[config.mk]
export PLATFORM = ihp-sg13g2
export DESIGN_NAME = pipelined_cla_adder_flat
export DESIGN_NICKNAME = d
export VERILOG_FILES = /design/src/rtl/pipelined_cla_adder_if.sv /design/src/rtl/pipelined_cla_adder.sv /design/src/flat_wrapper.sv
export SDC_FILE = /design/constraint.sdc
export NUM_CORES = 1
export LEC_CHECK = 0
export ABC_AREA = 0
export CAP_MARGIN = 20
export CORE_ASPECT_RATIO = 1.25
export CORE_UTILIZATION = 60
export CTS_CLUSTER_DIAMETER = 100
export DETAILED_ROUTE_END_ITERATION = 6
export DONT_BUFFER_PORTS = 1
export GPL_TIMING_DRIVEN = 0
export PLACE_DENSITY = 0.81
export REMOVE_ABC_BUFFERS = 1
export SLEW_MARGIN = 20
export SYNTH_ARGS = -nofsm -noshare
export SYNTH_HDL_FRONTEND = slang
export SYNTH_SLANG_ARGS = --single-unit
export TNS_END_PERCENT = 20
[constraint.sdc]
create_clock -name clk -period 2.4 [get_ports clk]
set_input_delay 0.36 -clock clk [delete_from_list [all_inputs] [get_ports clk]]
set_output_delay 0.36 -clock clk [all_outputs]
set_load 0.005 [all_outputs]
[src/rtl/pipelined_cla_adder_if.sv]
// Purpose: operand/result bundle for pipelined_cla_adder, with valid/ready on both sides.
// Latency: none; wires only.
// Backpressure: in_ready is driven by the adder and out_ready by the consumer.
// Ports: in_valid/in_ready/a/b/cin/sub (request side); out_valid/out_ready/sum/cout/ovf/zero (result side).
interface pipelined_cla_adder_if #(
    parameter int WIDTH = 16
);
    logic             in_valid;
    logic             in_ready;
    logic [WIDTH-1:0] a;
    logic [WIDTH-1:0] b;
    logic             cin;
    logic             sub;
    logic             out_valid;
    logic             out_ready;
    logic [WIDTH-1:0] sum;
    logic             cout;
    logic             ovf;
    logic             zero;

    // master: the producer of operands and consumer of results
    modport master (
        output in_valid, a, b, cin, sub, out_ready,
        input  in_ready, out_valid, sum, cout, ovf, zero
    );

    // slave: the adder itself
    modport slave (
        input  in_valid, a, b, cin, sub, out_ready,
        output in_ready, out_valid, sum, cout, ovf, zero
    );
endinterface

[src/rtl/pipelined_cla_adder.sv]
// Purpose: WIDTH-bit add/subtract using two-level carry lookahead (GROUP-bit blocks plus block lookahead).
// Latency: 3 clk edges from acceptance to out_valid; 1 result per cycle.
// Backpressure: all stages shift together on advance = ~out_valid | out_ready; in_ready = advance.
// Ports: clk, rst (async, active high); bus (slave modport) carries operands, handshake, sum and flags.
module pipelined_cla_adder #(
    parameter int WIDTH = 16,
    parameter int GROUP = 4
) (
    input logic                 clk,
    input logic                 rst,
    pipelined_cla_adder_if.slave bus
);
    localparam int NB = WIDTH / GROUP;

    generate
        if ((GROUP != 2 && GROUP != 4 && GROUP != 8) || (WIDTH % GROUP != 0) ||
            (WIDTH < 4) || (WIDTH > 64)) begin : g_bad_params
            $error("pipelined_cla_adder: illegal WIDTH/GROUP combination");
        end
    endgenerate

    typedef struct packed {
        logic             vld;
        logic [WIDTH-1:0] a;
        logic [WIDTH-1:0] b;   // already inverted for subtract
        logic             c;   // effective carry-in
    } s1_t;

    typedef struct packed {
        logic             vld;
        logic [WIDTH-1:0] p;
        logic [WIDTH-1:0] g;
        logic [NB-1:0]    bp;
        logic [NB-1:0]    bg;
        logic             c;
    } s2_t;

    typedef struct packed {
        logic             vld;
        logic [WIDTH-1:0] sum;
        logic             cout;
        logic             ovf;
        logic             zero;
    } out_t;

    s1_t            s1_q, s1_d;
    s2_t            s2_q, s2_d;
    out_t           out_q, out_d;
    logic           advance;
    logic [NB:0]    blk_c;
    logic [WIDTH:0] carry;   // carry[i] = carry into bit i; carry[WIDTH] = carry out
    logic [WIDTH-1:0] sum_d;

    assign advance       = ~out_q.vld | bus.out_ready;
    assign bus.in_ready  = advance;
    assign bus.out_valid = out_q.vld;
    assign bus.sum       = out_q.sum;
    assign bus.cout      = out_q.cout;
    assign bus.ovf       = out_q.ovf;
    assign bus.zero      = out_q.zero;

    // Stage 1 input: subtract is A + ~B + 1, so cin is forced high and ignored.
    always_comb begin
        s1_d.vld = bus.in_valid & advance;
        s1_d.a   = bus.a;
        s1_d.b   = bus.sub ? ~bus.b : bus.b;
        s1_d.c   = bus.sub | bus.cin;
    end

    // Stage 2 input: per-bit p/g and per-block propagate/generate.
    // BG[k] = g[n-1] | p[n-1]g[n-2] | ... | p[n-1..1]g[0] within the block.
    always_comb begin : blk_lookahead
        logic [WIDTH-1:0] p;
        logic [WIDTH-1:0] g;
        logic [NB-1:0]    bg;
        logic             term;
        p    = s1_q.a ^ s1_q.b;
        g    = s1_q.a & s1_q.b;
        bg   = '0;
        term = 1'b0;
        s2_d.bp = '0;
        for (int k = 0; k < NB; k++) begin
            s2_d.bp[k] = &p[k*GROUP +: GROUP];
            for (int i = 0; i < GROUP; i++) begin
                term = g[k*GROUP + i];
                for (int j = i + 1; j < GROUP; j++) begin
                    term = term & p[k*GROUP + j];
                end
                bg[k] = bg[k] | term;
            end
        end
        s2_d.vld = s1_q.vld;
        s2_d.p   = p;
        s2_d.g   = g;
        s2_d.bg  = bg;
        s2_d.c   = s1_q.c;
    end

    // Block carries as a flat sum of products so no carry ripples between blocks:
    // c[k] = BG[k-1] | BP[k-1]BG[k-2] | ... | BP[k-1..0]c[0].
    always_comb begin : blk_carry
        logic acc;
        logic term;
        acc   = 1'b0;
        term  = 1'b0;
        blk_c = '0;
        blk_c[0] = s2_q.c;
        for (int k = 1; k <= NB; k++) begin
            acc = s2_q.c;
            for (int j = 0; j < k; j++) begin
                acc = acc & s2_q.bp[j];
            end
            for (int i = 0; i < k; i++) begin
                term = s2_q.bg[i];
                for (int j = i + 1; j < k; j++) begin
                    term = term & s2_q.bp[j];
                end
                acc = acc | term;
            end
            blk_c[k] = acc;
        end
    end

    // Bit carries inside each block, looking ahead from that block's carry-in.
    always_comb begin : bit_carry
        logic acc;
        logic term;
        acc   = 1'b0;
        term  = 1'b0;
        carry = '0;
        for (int k = 0; k < NB; k++) begin
            for (int i = 0; i < GROUP; i++) begin
                acc = blk_c[k];
                for (int j = 0; j < i; j++) begin
                    acc = acc & s2_q.p[k*GROUP + j];
                end
                for (int m = 0; m < i; m++) begin
                    term = s2_q.g[k*GROUP + m];
                    for (int j = m + 1; j < i; j++) begin
                        term = term & s2_q.p[k*GROUP + j];
                    end
                    acc = acc | term;
                end
                carry[k*GROUP + i] = acc;
            end
        end
        carry[WIDTH] = blk_c[NB];
    end

    assign sum_d = s2_q.p ^ carry[WIDTH-1:0];

    always_comb begin
        out_d.vld  = s2_q.vld;
        out_d.sum  = sum_d;
        out_d.cout = carry[WIDTH];
        out_d.ovf  = carry[WIDTH-1] ^ carry[WIDTH];
        out_d.zero = ~|sum_d;
    end

    // Bubbles travel with the data; nothing is compressed.
    always_ff @(posedge clk or posedge rst) begin
        if (rst) begin
            s1_q  <= '0;
            s2_q  <= '0;
            out_q <= '0;
        end else if (advance) begin
            s1_q  <= s1_d;
            s2_q  <= s2_d;
            out_q <= out_d;
        end
    end
endmodule

[src/flat_wrapper.sv]
// flat-port wrapper written by rule: the top's interface ports become plain ports
module pipelined_cla_adder_flat 
#(
    parameter int WIDTH = 16,
    parameter int GROUP = 4
)
  (clk, rst, bus_in_valid, bus_a, bus_b, bus_cin, bus_sub, bus_out_ready, bus_in_ready, bus_out_valid, bus_sum, bus_cout, bus_ovf, bus_zero);
  pipelined_cla_adder_if #(.WIDTH(WIDTH)) bus_i ();
  input logic clk;
  input logic rst;
  input wire logic [$bits(bus_i.in_valid)-1:0] bus_in_valid;
  input wire logic [$bits(bus_i.a)-1:0] bus_a;
  input wire logic [$bits(bus_i.b)-1:0] bus_b;
  input wire logic [$bits(bus_i.cin)-1:0] bus_cin;
  input wire logic [$bits(bus_i.sub)-1:0] bus_sub;
  input wire logic [$bits(bus_i.out_ready)-1:0] bus_out_ready;
  output wire logic [$bits(bus_i.in_ready)-1:0] bus_in_ready;
  output wire logic [$bits(bus_i.out_valid)-1:0] bus_out_valid;
  output wire logic [$bits(bus_i.sum)-1:0] bus_sum;
  output wire logic [$bits(bus_i.cout)-1:0] bus_cout;
  output wire logic [$bits(bus_i.ovf)-1:0] bus_ovf;
  output wire logic [$bits(bus_i.zero)-1:0] bus_zero;
  assign bus_i.in_valid = bus_in_valid;
  assign bus_i.a = bus_a;
  assign bus_i.b = bus_b;
  assign bus_i.cin = bus_cin;
  assign bus_i.sub = bus_sub;
  assign bus_i.out_ready = bus_out_ready;
  assign bus_in_ready = bus_i.in_ready;
  assign bus_out_valid = bus_i.out_valid;
  assign bus_sum = bus_i.sum;
  assign bus_cout = bus_i.cout;
  assign bus_ovf = bus_i.ovf;
  assign bus_zero = bus_i.zero;
  pipelined_cla_adder #(.WIDTH(WIDTH), .GROUP(GROUP)) u_core (.clk(clk), .rst(rst), .bus(bus_i));
endmodule
==> results_dict.tcl, run 1 <==
set metrics [dict create \
    yosysSeqAreaShare 0.550 \
    cts_num_sinks 92 \
    clk_latency_ps 340 \
    cts_setup_buffers 0 \
    p_int_mw 3.79 \
    first_global_vias 3260 \
    cts_tree "built" \
    final_cell_area_um2 8640 \
    vias 3158 \
    finalCriticalPeriod_ps 2040 \
    ys_seq_elements 92 \
    syn_inst 440 \
    grt_pass1_wl_mm 21.2 \
    fin_skew_ps 2.70 \
    synth.area.top_cells "dfrbpq_1 (55%), mux2_1 (7.1%), xnor2_1 (7.1%), o21ai_1 (5.3%), nand2_1 (3.7%)" \
    grtUsageTotal 0.0810 \
    final_nets 517 \
    critPathTopFamily "buffers and inverters" \
    die_h_um 166 \
    drc 0 \
    worst_slew_pin_slew_ps 254 \
    worstSetupStartpoint "u_core.bus.out_valid$_DFFE_PP0P_" \
    grt_max_degree 18 \
    die_w_um 140 \
    hold_path_class "in -> reg" \
    switchingPower_mw 1.24 \
    nWellTaps 0 \
    r2r-start "u_core.bus.out_valid$_DFFE_PP0P_" \
    cp_max_fo 8 \
    wl_metal3_mm 5.52 \
    wire_per_inst_um 27.2 \
    crit_path_cell_trace "nor2b_1 > buf_1 > buf_1 > buf_1 > buf_1 > inv_1 > buf_1" \
    dpl-instance-area_um2 8230 \
    drv_fanout 1 \
    endpoint_kind "output port" \
    route.metal4.wl_um 216 \
    gp_congestion 0.473 \
    maxCapViolations 0 \
    fmax_ghz 0.490 \
    hold_viol_final 0 \
    grt_setup_unrepaired "false" \
    synth_top_cell_by_area "dfrbpq_1" \
    syn_area_per_cell_um2 18.6 \
    seq_power_share 0.614 \
    portBuffers 0 \
    yosysWarnings 1 \
    n_antenna_cell 0 \
    rows 34 \
    finalCritPeriodShare 0.851 \
    synth_cell_types 30 \
    p_per_area_nw_per_um2 583 \
    cp.arrival_ps 1680 \
    path_buf_inv 6 \
    outcome "finished, violations left" \
    comb_power_share 0.213 \
    antenna_left 0 \
    cts_resized 0 \
    areaGrowthSynthToFinish_pct 5.40 \
    cts_buffer_depth 2 \
    synth_top_area_share 0.550 \
    fin_ws_ps 357 \
    slowest_delay_ps 190 \
    ys_top_cells_by_count "dfrbpq_1 (92), o21ai_1 (48), nand2_1 (42)" \
    wl_metal2_mm 7.35 \
    slowest_stage "dfrbpq_1" \
    ios 59 \
    filler_cell_count 640 \
    routed_via_density 6.57 \
    swShare 0.247 \
    clockRootBuffer "buf_4" \
    dpl_worst_slack_ps 345 \
    synthesis.area_um2 8200 \
    peakVddDrop_v 0.00473 \
    htreeDepth 4 \
    critPathKind "reg -> out" \
    clkSlewWorstSetupHoldPaths_ps 30 \
    synth.most_common_cell "dfrbpq_1" \
    routed_wl_mm 13.1 \
    antenna_found_initial 0 \
    post-dp-hpwl_mm 9.99 \
    drtPass1Iterations 4 \
    cp.required_ps 2040 \
    ys.flop_type "dfrbpq_1" \
    violations "fanout limit" \
    grt_overflow 0 \
    relSlewSlack 0.899 \
    holdBufCountCts 0 \
    start_kind "flip-flop" \
    leakage_nw 348 \
    start_util 0.613 \
    cts_buffers 17 \
    drv_slew 0 \
    core_area_um2 13400 \
    hold_start "bus_a[14]" \
    drtIter0Drc 244 \
    cpMostUsedCell "buf_1" \
    setup_viol 0 \
    drive_gt1_frac 0.0437 \
    die_area_um2 23100 \
    clkPwrFrac 0.173 \
]
[per-stage QoR]
step	util	hold WS (ps)	total power, mW	cells	TNS [ps]
floorplan	-	263	3.88	416	-80230
global route	0.646	106	5.32	481	0
detailed placement	0.615	279	4.18	460	0
global placement	0.591	270	4.16	416	-205180
CTS	0.646	131	5.06	481	0
finish	0.646	145	5.04	481	0
[layout by cell type (no fill, tap or decap), drive strengths merged, types with 15 or more instances in the layout]
cell type  instances
o21ai             48
dfrbpq            92
a21oi             32
xnor2             40
a21o              15
buf               61
nand2             42
inv               19
nor2              41
mux2              33
[per-layer routing]
layer	GRT usage	share of wire	vias to the layer above
Metal1	-	-	1665
Metal2	0.216	0.56	1453
Metal3	0.119	0.42	40
Metal4	0	0.017	0
Metal5	0	0	-
[layout make-up]
cell class | instances | area (um2) | share of cell area
Clock inverter | 4 | 21.8 | 0.00252
Inverter | 15 | 81.6 | 0.00945
Sequential cell | 92 | 4510 | 0.521
Timing Repair Buffer | 44 | 319 | 0.0369
Clock buffer | 17 | 392 | 0.0453
Multi-Input combinational cell | 309 | 3320 | 0.384
[registers in the layout, summed over array words and instances, names as in the netlist]
signal	cells
u_core.blk_carry.term	1
u_core.out_d	1
u_core.bus.ovf	1
u_core.bus.cout	1
u_core.bus.zero	1
u_core.bus.sum	16
u_core.bit_carry.term	1
u_core.s2_q	34
u_core.s1_q	34
u_core.bus.out_valid	1
u_core.blk_c	1
[worst paths after layout]
kind                                               endpoint  slack (ps)  cells after the start
max                                            bus_in_ready         360                      7
min                             u_core.s1_q[31]$_DFFE_PP0P_         140                      1
max reg2reg                   u_core.bus.sum[5]$_DFFE_PP0P_         440                     10
min reg2reg                u_core.bus.out_valid$_DFFE_PP0P_         290                      1
max in group asynchronous     u_core.bus.sum[0]$_DFFE_PP0P_        1570                      4
min in group asynchronous       u_core.s2_q[34]$_DFFE_PP0P_         450                      3
[power by group through the flow]
| stage | Sequential (mW) | Combinational [mW] | Clock (mW) |
|---|---|---|---|
| after floorplan | 3.01 | 0.874 | 0 |
| after global placement | 3.11 | 1.05 | 0 |
| after detailed placement | 3.12 | 1.06 | 0 |
| after CTS | 3.10 | 1.07 | 0.891 |
| after global routing | 3.15 | 1.21 | 0.955 |
| final | 3.09 | 1.07 | 0.873 |
[worst register-to-register path: cells and delay by family, from the launching register on]
kind          cells  stage delay (ps)
buf+inv           8             1360
mux               1              170
simple gates      1              110
flops             1              190
[cells by family (layout without fill, tap and decap cells)]
kind of cell    count (synthesis)  after routing  share of synthesized area
mux                            33             33                     0.0732
flops                          92             92                      0.550
buf+inv                        39             80                     0.0454
xor+xnor                       43             43                     0.0761
simple gates                  128            128                      0.128
compound gates                105            105                      0.128
Note: power is estimated with default switching activity, not from simulation.
==> run 2, diff against run 1 <==
Settings changed: CELL_PAD_IN_SITES_DETAIL_PLACEMENT set to 0, CELL_PAD_IN_SITES_GLOBAL_PLACEMENT set to 1, CORE_UTILIZATION 60 to 51, PLACE_DENSITY 0.81 to 0.84.
Clock period 2.4 ns to 1.9 ns, I/O delays scaled along.
==> results_dict.tcl, run 2 (synthesized netlist as in run 1, its figures left out) <==
set metrics [dict create \
    cts_num_sinks 92 \
    leakage_nw 482 \
    antenna_left 0 \
    start_kind "flip-flop" \
    grt_setup_unrepaired "false" \
    hold_start "bus_a[1]" \
    rr_worst_depth 11 \
    maxCapViolations 0 \
    first_global_vias 3308 \
    dpl-instance-area_um2 8220 \
    cts_setup_buffers 0 \
    p_per_area_nw_per_um2 788 \
    cts_buffers 17 \
    antenna_found_initial 0 \
    clk_latency_ps 300 \
    vias 3132 \
    post-dp-hpwl_mm 10.3 \
    endpoint_kind "output port" \
    timing.rr.end "u_core.s1_q[29]$_DFFE_PP0P_" \
    cp_max_fo 8 \
    cp.arrival_ps 1440 \
    p_total_mw 7.10 \
    drv_fanout 1 \
    drtIter0Drc 195 \
    peakVddDrop_v 0.00733 \
    setup_tns_ps 0 \
    final_nets 516 \
    hold-path-endpoint "u_core.s1_q[18]$_DFFE_PP0P_" \
    grt_pass1_wl_mm 21.8 \
    start_util 0.520 \
    relSlewSlack 0.900 \
    hold_path_class "in -> reg" \
    grt_max_degree 18 \
    cts_tree "built" \
    fmax_ghz 0.579 \
    violations "fanout limit" \
    grtUsageTotal 0.0739 \
    die_w_um 148 \
    cts_buffer_depth 2 \
    routed_via_density 6.53 \
    drive_gt1_frac 0.0625 \
    cp.required_ps 1620 \
    r2r-start "u_core.bus.out_valid$_DFFE_PP0P_" \
    htreeDepth 4 \
    wire_per_inst_um 28.1 \
    holdBufCountCts 0 \
    areaGrowthSynthToFinish_pct 9.87 \
    worst_slew_pin_slew_ps 250 \
    final_common_cell "dfrbpq_1" \
    ios 59 \
    final_cell_area_um2 9010 \
    outcome "finished, violations left" \
    clkSlewWorstSetupHoldPaths_ps 30 \
    finalCriticalPeriod_ps 1730 \
    whs_ps 117 \
    die_h_um 177 \
    clockRootBuffer "buf_8" \
    r2r_slack_ps 220 \
    n_antenna_cell 0 \
    setup_viol 0 \
    die_area_um2 26200 \
    routed_wl_mm 13.5 \
    fin_skew_ps 7.64 \
    mostFrequentLayoutCells "dfrbpq_1 (92), o21ai_1 (48), nand2_1 (42), nor2_1 (41), xnor2_1 (40)" \
    drc 0 \
    gp_congestion 0.474 \
    hold_viol_final 0 \
    whs_path_depth 1 \
    critPathKind "reg -> out" \
    portBuffers 0 \
    drv_slew 0 \
    grt_overflow 0 \
    nWellTaps 0 \
    drtPass1Iterations 4 \
    finalCritPeriodShare 0.908 \
    rows 37 \
    core_area_um2 15800 \
]
[run 2: worst max-delay path by stage]
| stage | endpoint | startpoint | cells past startpoint | slack (ps) |
|---|---|---|---|---|
| global route | bus_in_ready | u_core.bus.out_valid$_DFFE_PP0P_ | 8 | 2 |
| finish | bus_in_ready | u_core.bus.out_valid$_DFFE_PP0P_ | 8 | 170 |
| detailed placement | u_core.s1_q[29]$_DFFE_PP0P_ | bus_out_ready | 11 | -160 |
| global placement | u_core.s1_q[0]$_DFFE_PP0P_ | bus_out_ready | 3 | -3540 |
| floorplan | u_core.bus.cout$_DFFE_PP0P_ | bus_out_ready | 3 | -1780 |
| CTS | u_core.s1_q[29]$_DFFE_PP0P_ | u_core.bus.out_valid$_DFFE_PP0P_ | 11 | 20 |
[run 2: layout make-up]
cell class              count  area, um2
clock buffers              17        749
flip-flops and latches     92       4510
multi-input cells         309       3320
inverters                  15       81.6
clock inverters             4       21.8
repair buffers             43        328
fillers                   824       6770
[run 2: power by group]
part           total (mW)  internal, mW  switching (mW)
registers            3.91          3.49           0.422
logic                1.35         0.670           0.682
clock network        1.84          1.26           0.572
[run 2: critical path: stages, from the launching register on]
cell      delay [ps]
dfrbpq_1         190
nor2b_1          100
buf_1            130
buf_2            130
buf_2            130
buf_2            140
inv_1             40
buf_1            130
buf_2            150
[run 2: repair_timing]
item / in CTS / in global routing
setup endpoints to repair: 11 / 11
gates cloned: 0 / 0
pin swaps: 0 / 0
resized for setup: 4 / 5
[run 2: routing by layer]
layer   vias up  global-route usage  wire length [um]
Metal3       39               0.112              5810
Metal2     1428               0.192              7480
Metal5        -                   0                 0
Metal1     1665                   -                 -
Metal4        0                   0               183
[run 2: stage by stage]
| step | util | setup WS, ps | cells |
|---|---|---|---|
| detailed placement | 0.521 | -156 | 459 |
| floorplan | - | -1780 | 416 |
| global placement | 0.501 | -3540 | 416 |
| global route | 0.571 | 2.31 | 480 |
| CTS | 0.571 | 23.8 | 480 |
| finish | 0.571 | 174 | 480 |
==> run 3, diff against run 2 <==
Settings changed: ABC_AREA 0 to 1, CORE_UTILIZATION 51 to 50, GPL_TIMING_DRIVEN 0 to unset, SKIP_LAST_GASP set to 1.
==> results_dict.tcl, run 3 <==
set metrics [dict create \
    wl_metal2_mm 6.62 \
    r2r-start "u_core.bus.out_valid$_DFFE_PP0P_" \
    cts_buffers 17 \
    portBuffers 0 \
    ys.flop_type "dfrbpq_1" \
    grt_setup_unrepaired "false" \
    hold-path-endpoint "u_core.s1_q[33]$_DFFE_PP0P_" \
    endpoint_kind "output port" \
    drive_gt1_frac 0.117 \
    clk_latency_ps 340 \
    leakage_nw 468 \
    yosysSeqAreaShare 0.575 \
    final_nets 524 \
    setup_viol 0 \
    hold_viol_final 0 \
    wire_per_inst_um 23.6 \
    critPathKind "reg -> out" \
    rows 36 \
    drv_slew 0 \
    drtIter0Drc 102 \
    whs_path_depth 2 \
    drv_fanout 1 \
    clkSlewWorstSetupHoldPaths_ps 30 \
    vias 2817 \
    fmax_ghz 0.706 \
    mostFrequentLayoutCells "dfrbpq_1 (92), nand2_1 (73), o21ai_1 (51), nor2_1 (38), buf_1 (35)" \
    cts_tree "built" \
    cp.required_ps 1620 \
    busiest_layer "Metal2" \
    grtUsageTotal 0.0669 \
    synth_cell_types 24 \
    route.metal4.wl_um 132 \
    fin_skew_ps 4.46 \
    peakVddDrop_v 0.00859 \
    antenna_found_initial 0 \
    metal3_usage 0.0977 \
    rr_worst_depth 5 \
    syn_area_per_cell_um2 17.5 \
    worst_slew_pin_slew_ps 264 \
    p_per_area_nw_per_um2 734 \
    areaGrowthSynthToFinish_pct 7.17 \
    core_area_um2 15200 \
    violations "fanout limit" \
    ys_top_cells_by_count "dfrbpq_1 (92), nand2_1 (73), o21ai_1 (51)" \
    htreeDepth 4 \
    holdBufCountCts 0 \
    cp_max_fo 8 \
    syn_inst 447 \
    first_global_vias 3034 \
    antenna_left 0 \
    drtPass1Iterations 4 \
    relSlewSlack 0.895 \
    cts_num_sinks 92 \
    whs_ps 58.8 \
    maxCapViolations 0 \
    synth_top_cell_by_area "dfrbpq_1" \
    die_h_um 175 \
    filler_cell_count 820 \
    p_total_mw 6.17 \
    start_util 0.517 \
    final_common_cell "dfrbpq_1" \
    hold_start "bus_in_valid" \
    synth.area.top_cells "dfrbpq_1 (57%), nand2_1 (6.8%), o21ai_1 (5.9%), mux2_1 (4.9%), xnor2_1 (4.8%)" \
    ys_seq_elements 92 \
    r2r_slack_ps 610 \
    cts_buffer_depth 2 \
    clockRootBuffer "buf_4" \
    grt_overflow 0 \
    start_kind "flip-flop" \
    die_area_um2 25700 \
    routed_via_density 5.77 \
    hold_path_class "in -> reg" \
    synth_top_area_share 0.575 \
    cts_resized 0 \
    n_antenna_cell 0 \
    grt_max_degree 18 \
    gp_congestion 0.473 \
    ios 59 \
    grt_pass1_wl_mm 19.3 \
    use_metal4 0 \
    wl_metal3_mm 4.78 \
    use_metal2 0.179 \
    timing.rr.end "u_core.s1_q[18]$_DFFE_PP0P_" \
    outcome "finished, violations left" \
    drc 0 \
    finalCriticalPeriod_ps 1420 \
    cp.arrival_ps 1130 \
    cts_setup_buffers 0 \
    synth.most_common_cell "dfrbpq_1" \
    die_w_um 147 \
    finalCritPeriodShare 0.745 \
    yosysWarnings 1 \
    post-dp-hpwl_mm 9.23 \
    synthesis.area_um2 7840 \
    routed_wl_mm 11.5 \
    nWellTaps 0 \
]
## run 3: changes by cell type after synthesis, moves of 6 or more
cell / delta
inv_1: +13
nand3_1: -6
a21o_1: -13
mux2_1: -11
nand2_2: +26
nor3_1: -8
xnor2_1: -14
nor4_1: -6
nand2_1: +31
nor2b_1: +7
## run 3: worst max-delay path, cell delays in order, from the launching register on
cell	delay, ps
dfrbpq_1	190
nor2b_1	260
inv_2	150
buf_1	180
## run 3: power breakdown
group | switching, mW | internal [mW]
combinational | 0.734 | 0.560
clock | 0.457 | 0.642
sequential | 0.292 | 3.49
total | 1.48 | 4.69
## run 3: cells by family after synthesis
group | count (synthesis) | share of synthesized area
compound gates | 86 | 0.101
xor+xnor | 32 | 0.0592
buf+inv | 52 | 0.0426
flops | 92 | 0.575
mux | 21 | 0.0486
simple gates | 164 | 0.174
## run 3: worst max-delay path by stage
stage	startpoint	endpoint	slack (ps)	depth (start not counted)
floorplan	bus_out_ready	u_core.bus.zero$_DFFE_PP0P_	-2030	12
global placement	bus_out_ready	u_core.s1_q[17]$_DFFE_PP0P_	570	5
detailed placement	bus_out_ready	u_core.s1_q[18]$_DFFE_PP0P_	540	5
CTS	u_core.bus.out_valid$_DFFE_PP0P_	bus_in_ready	410	3
global route	u_core.bus.out_valid$_DFFE_PP0P_	bus_in_ready	320	3
finish	u_core.bus.out_valid$_DFFE_PP0P_	bus_in_ready	480	3
## run 3: cell type report
type | instances | area [um2] | share of cell area
Clock buffer | 17 | 392 | 0.0466
Clock inverter | 4 | 21.8 | 0.00259
Inverter | 33 | 192 | 0.0229
Multi-Input combinational cell | 303 | 3000 | 0.357
Sequential cell | 92 | 4510 | 0.536
Timing Repair Buffer | 39 | 290 | 0.0345
## run 3: layer usage
metal / vias up / part of all wire
Metal5: - / 0
Metal4: 0 / 0.011
Metal3: 25 / 0.41
Metal2: 1195 / 0.57
Metal1: 1597 / -
## run 3: metrics by stage
stage | setup WS (ps) | utilization | instance area, um2 | setup TNS, ps | instances
floorplan | -2030 | - | 7700 | -132900 | 428
global placement | 569 | 0.527 | 7990 | 0 | 467
detailed placement | 538 | 0.527 | 7990 | 0 | 467
CTS | 407 | 0.555 | 8400 | 0 | 488
global route | 319 | 0.555 | 8400 | 0 | 488
finish | 484 | 0.555 | 8400 | 0 | 488
